File: config.mk
export PLATFORM = asap7
export DESIGN_NAME = router_term_monitor
export DESIGN_NICKNAME = d
export VERILOG_FILES = /design/src/rtl/router_term_monitor.sv
export SDC_FILE = /design/constraint.sdc
export NUM_CORES = 1
export LEC_CHECK = 0
export BUFFER_PORTS_ARGS = -buffer_cell BUFx2_ASAP7_75t_R
export CAP_MARGIN = 20
export CORE_ASPECT_RATIO = 0.8
export CORE_MARGIN = 1
export CORE_UTILIZATION = 30
export CORNER = TC
export DETAILED_ROUTE_END_ITERATION = 8
export SLEW_MARGIN = 10
export SYNTH_ARGS = -nofsm -noshare
export SYNTH_HDL_FRONTEND = slang
export SYNTH_SLANG_ARGS = --single-unit
File: constraint.sdc
# times in ps, capacitances in fF
create_clock -name clk -period 8770 [get_ports clk]
set_input_delay 1754 -clock clk [delete_from_list [all_inputs] [get_ports clk]]
set_output_delay 1754 -clock clk [all_outputs]
set_load 2 [all_outputs]
File: src/rtl/router_term_monitor.sv
// Per-terminal delivery monitor for the mesh router outputs: stall timeout, destination
// check, spurious-pop detection, sticky flags, saturating error count and worst latency.
module router_term_monitor #(
    parameter int                         ROWS     = 4,
    parameter int                         COLUMS   = 4,
    parameter int                         PCK_SZ   = 40,
    parameter int                         N_TERMS  = 2*ROWS + 2*COLUMS,
    parameter int                         DST_MSB  = 31,
    parameter int                         DST_LSB  = 26,
    parameter int                         TIMEOUT  = 128,
    parameter int                         BCAST_EN = 0,
    parameter logic [DST_MSB-DST_LSB:0]   BCAST_ID = '1,
    parameter int                         ERR_W    = 16
) (
    input  logic                          clk,
    input  logic                          reset,
    input  logic [PCK_SZ-1:0]             data_out [N_TERMS],
    input  logic [N_TERMS-1:0]            pndng,
    input  logic [N_TERMS-1:0]            pop,
    input  logic                          enable,
    input  logic                          clear_counts,
    output logic [N_TERMS-1:0]            timeout_flag,
    output logic [N_TERMS-1:0]            dst_flag,
    output logic [N_TERMS-1:0]            spur_flag,
    output logic [ERR_W-1:0]              err_count,
    output logic                          first_err_valid,
    output logic [$clog2(N_TERMS)-1:0]    first_err_term,
    output logic [1:0]                    first_err_kind,
    output logic [$clog2(TIMEOUT+2)-1:0]  wait_max
);

    localparam int DST_W  = DST_MSB - DST_LSB + 1;
    localparam int WM_W   = $clog2(TIMEOUT + 2);
    localparam int TERM_W = $clog2(N_TERMS);
    localparam int CNT_W  = $clog2(N_TERMS + 1);
    localparam int SUM_W  = ERR_W + CNT_W;

    localparam logic [WM_W-1:0] TMO_V   = WM_W'(TIMEOUT);
    localparam logic [WM_W-1:0] TMO_PRE = WM_W'(TIMEOUT - 1);
    localparam logic [WM_W-1:0] LAT_LIM = WM_W'(TIMEOUT + 1);

    function automatic logic [ERR_W-1:0] sat_add(input logic [ERR_W-1:0] acc,
                                                 input logic [CNT_W-1:0] inc);
        logic [SUM_W-1:0] sum;
        sum = SUM_W'(acc) + SUM_W'(inc);
        if (sum > SUM_W'({ERR_W{1'b1}}))
            return '1;
        return sum[ERR_W-1:0];
    endfunction

    function automatic logic [WM_W-1:0] sat_inc(input logic [WM_W-1:0] v,
                                                input logic [WM_W-1:0] lim);
        return (v >= lim) ? lim : v + WM_W'(1);
    endfunction

    logic [WM_W-1:0]    wait_cnt [N_TERMS];
    logic [N_TERMS-1:0] ev_tmo, ev_dst, ev_spur, ev_vec;
    logic [CNT_W-1:0]   ev_num;
    logic [WM_W-1:0]    lat_max, lat_i;
    logic [DST_W-1:0]   dst_i;
    logic [TERM_W-1:0]  fe_term;
    logic [1:0]         fe_kind;
    logic               unused_data;

    // Stage 0: classify this cycle's handshakes into events and latencies
    always_comb begin
        ev_tmo      = '0;
        ev_dst      = '0;
        ev_spur     = '0;
        lat_max     = '0;
        lat_i       = '0;
        dst_i       = '0;
        unused_data = 1'b0;
        for (int i = 0; i < N_TERMS; i++) begin
            unused_data = unused_data ^ (^data_out[i]);
            dst_i       = data_out[i][DST_MSB:DST_LSB];
            lat_i       = sat_inc(wait_cnt[i], LAT_LIM);
            ev_tmo[i]   = enable & pndng[i] & ~pop[i] & (wait_cnt[i] == TMO_PRE);
            ev_dst[i]   = enable & pndng[i] & pop[i] & (dst_i != DST_W'(i))
                        & ~((BCAST_EN != 0) & (dst_i == BCAST_ID));
            ev_spur[i]  = enable & pop[i] & ~pndng[i];
            if (enable && pndng[i] && pop[i] && (lat_i > lat_max))
                lat_max = lat_i;
        end
    end

    assign ev_vec = ev_tmo | ev_dst | ev_spur;
    assign ev_num = CNT_W'($countones(ev_vec));

    // Descending scan so the lowest-index terminal is the one left standing
    always_comb begin
        fe_term = '0;
        fe_kind = 2'b00;
        for (int i = N_TERMS - 1; i >= 0; i--) begin
            if (ev_vec[i]) begin
                fe_term = TERM_W'(i);
                fe_kind = ev_tmo[i] ? 2'b01 : (ev_dst[i] ? 2'b10 : 2'b11);
            end
        end
    end

    // Stage 1: stall counters, unaffected by clear_counts
    always_ff @(posedge clk) begin
        for (int i = 0; i < N_TERMS; i++) begin
            if (reset || !enable)
                wait_cnt[i] <= '0;
            else if (pndng[i] && !pop[i])
                wait_cnt[i] <= sat_inc(wait_cnt[i], TMO_V);
            else
                wait_cnt[i] <= '0;
        end
    end

    // Stage 1: reported results
    always_ff @(posedge clk) begin
        if (reset || clear_counts) begin
            timeout_flag    <= '0;
            dst_flag        <= '0;
            spur_flag       <= '0;
            err_count       <= '0;
            first_err_valid <= 1'b0;
            first_err_term  <= '0;
            first_err_kind  <= 2'b00;
            wait_max        <= '0;
        end else begin
            timeout_flag <= timeout_flag | ev_tmo;
            dst_flag     <= dst_flag | ev_dst;
            spur_flag    <= spur_flag | ev_spur;
            err_count    <= sat_add(err_count, ev_num);
            if (!first_err_valid && (ev_vec != '0)) begin
                first_err_valid <= 1'b1;
                first_err_term  <= fe_term;
                first_err_kind  <= fe_kind;
            end
            if (lat_max > wait_max)
                wait_max <= lat_max;
        end
    end

endmodule
==> flow_summary.toml <==
[run_status]
status = "finished clean"

[route]
wl_m2_um = 3486
dr.pass1.iters = 4
dr.first_iter.drc_count = 623
wl_m3_um = 3279
wl_per_cell_um = 2.554
via_per_inst = 8.128
routed_wl_um = 7755
antenna_left = 0
vias = 24680
remaining_drc_errors = 0
m4_length_um = 853

[die]
dieHeight_um = 30.59
num_io_pins = 755
initial_core_util_pct = 30.29
fp.dieArea_um2 = 1154
num_rows = 105
die_w_um = 37.74
core-area_um2 = 1012

[worst_setup_path]
cp_max_fo = 46
slowest_delay_ps = 116
end_kind = "flop"
cp.required_ps = 8844
crit_arrival_ps = 5770
crit_type = "primary input to flop"
cpMaxStageDelayCell = "AOI221x1"
cp_top_family = "compound AO/OA/AOI/OAI gates"
worst_path_most_repeated_cell = "AO221x1"
crit_path_start_kind = "primary input"
critPathBufInv = 2

[clocking]
hold_buffers = 0
cts_resized = 0
cts_tree = "done"
cts_root_buf = "BUFx8"
clkTransAtPathRegs_ps = 15
cts_buffer_depth = 3
cts_max_level = 1
clock_sinks = 207
cts_buffers = 15
cts_setup_buffers = 0
insertion_delay_ps = 93

[layout]
final_util_pct = 32.26
layout.nets = 3454
diodes = 0
nFillCells = 4708
syn_to_final_growth_pct = 6.503
drive_gt1_share_pct = 36.17

[synth]
ys_types = 53
syn_inst = 2649
synth_top_flop_cell = "DFFHQNx1"
async_reset_ff_share_pct = 0
synth_top_cell_area_share_pct = 19.69
ys_ff_latch = 207
yosys.area.top_type = "DFFHQNx1"
synth_area_leaders = "DFFHQNx1, AND2x2, NAND2x1"
synthesis.nets = 3339
synth.yosys.seq_area_share_pct = 19.69
avgSynthCellArea_um2 = 0.1157
yosysWarnings = 1
syn_area_um2 = 306.5

[timing]
period_minus_slack_ps = 5696
fin_worst_skew_ps = 12.40
setup_viol = 0
period_share_pct = 64.95
timing.hold.ws_ps = 53.57
timing.final.ws_setup_ps = 3074
tightestPinTransition_ps = 254.2
fin_tns_setup_ps = 0
report.final.hold_viol_count = 0
rsz0062_at_grt = "false"
maxSlewViolCount = 0
max_slew_margin_pct = 20.57
fmax_ghz = 0.1756

[job]
drv_cap = 0

[global_route]
grt_pass1_wl_um = 11570
grt_usage_pct = 7.715
grt_max_degree = 47
grt_pass1_vias = 21230
grt-ovfl-total = 0

[place]
place_ws_ps = 3038
io_buffers = 210
globalplace.congestion = 0.5984
dp_hpwl_um = 6291

[min_path]
hp-class = "flop to flop"

[pwr]
p_leak_nw = 322.5
power.density_nw_per_um2 = 354.4
vdd_drop_max_v = 0.0001995
p_total_uw = 115.7
[power by group]
group	total [mW]	switching, mW	internal [mW]	leakage, nW
registers	0.0298	0.000653	0.0291	45.4
logic	0.0604	0.0339	0.0262	268
clock network	0.0255	0.0118	0.0137	9.50
total	0.116	0.0464	0.0690	322
[state kept, by name (all words and copies together) (netlist names)]
| signal | count |
|---|---|
| err_count | 16 |
| spur_flag | 16 |
| first_err_kind | 2 |
| dst_flag | 16 |
| first_err_term | 4 |
| timeout_flag | 16 |
| wait_max | 8 |
| first_err_valid | 1 |
| wait_cnt | 128 |
[layer usage]
layer / global-route usage (%) / part of all wire, % / vias up
M3: 13.59 / 42 / 1320
M1: - / - / 9668
M2: 20.53 / 45 / 13560
M6: 0.1602 / 0.22 / 0
M5: 0.7313 / 1.5 / 10
M4: 2.754 / 11 / 120
M7: 0 / 0 / -
[kinds of logic (layout without fill, tap and decap cells)]
group	count (synthesis)	in the layout	share of synthesized area [%]
simple gates	1196	1196	36.64
compound gates	738	738	28.64
buf+inv	347	471	6.555
flops	207	207	19.69
xor+xnor	128	128	6.731
fa+ha+maj	33	33	1.746
[final cells by class]
| class | count | area, um^2 | share of cell area [%] |
|---|---|---|---|
| Multi-Input combinational cell | 2095 | 226.1 | 69.25 |
| Sequential cell | 207 | 60.36 | 18.49 |
| Timing Repair Buffer | 216 | 15.89 | 4.868 |
| Inverter | 229 | 10.02 | 3.068 |
| Tap cell | 263 | 7.669 | 2.349 |
| Clock buffer | 19 | 5.438 | 1.666 |
| Clock inverter | 7 | 0.9914 | 0.3037 |
[path summary, 6_finish.rpt]
kind	to	slack [ps]	startpoint	cells after the start
worst max-delay path	wait_max[4]	3074	enable	77
worst min-delay path	dst_flag[8]	54	dst_flag[8]	1
worst max register to register	wait_max[4]	4645	wait_cnt[0][0]	77
worst min register to register	dst_flag[8]	54	dst_flag[8]	1
[synthesized netlist by cell type (all sizes together) (69+ instances only)]
cell type,number
AND2,274
NOR2,85
OAI21,82
AND3,131
AO21,199
NAND2,226
INV,229
OR3,123
AND4,118
OR2,80
OR4,79
AOI21,95
DFFHQN,207
OA211,69
BUF,118
OA21,126
[cell usage in the layout, fill, tap and decap left out, types with 14 or more instances in the layout]
cell type	count
AO21x1	191
AO32x1	17
XOR2x2	63
AND3x1	131
AND2x2	273
AO211x2	25
NOR3x1	15
BUFx2	211
OR3x1	122
OR2x2	80
AO221x1	30
OAI21x1	82
OA211x2	69
OR4x1	79
OA21x2	126
MAJx2	19
NOR2x1	84
FAx1	14
AOI211x1	32
NAND3x1	22
XNOR2x2	58
OR5x1	32
DFFHQNx1	207
NAND2x1	223
INVx1	229
AOI21x1	95
AND4x1	117
[metrics by stage]
stage,cell area [um^2],std cells
2_1_floorplan,306.5,2649
3_3_place_gp,320.0,3010
3_5_place_dp,320.0,3010
4_1_cts,326.4,3036
5_1_grt,326.4,3036
6_report,326.4,3036
No activity file was read; power rests on OpenSTA's default activity.
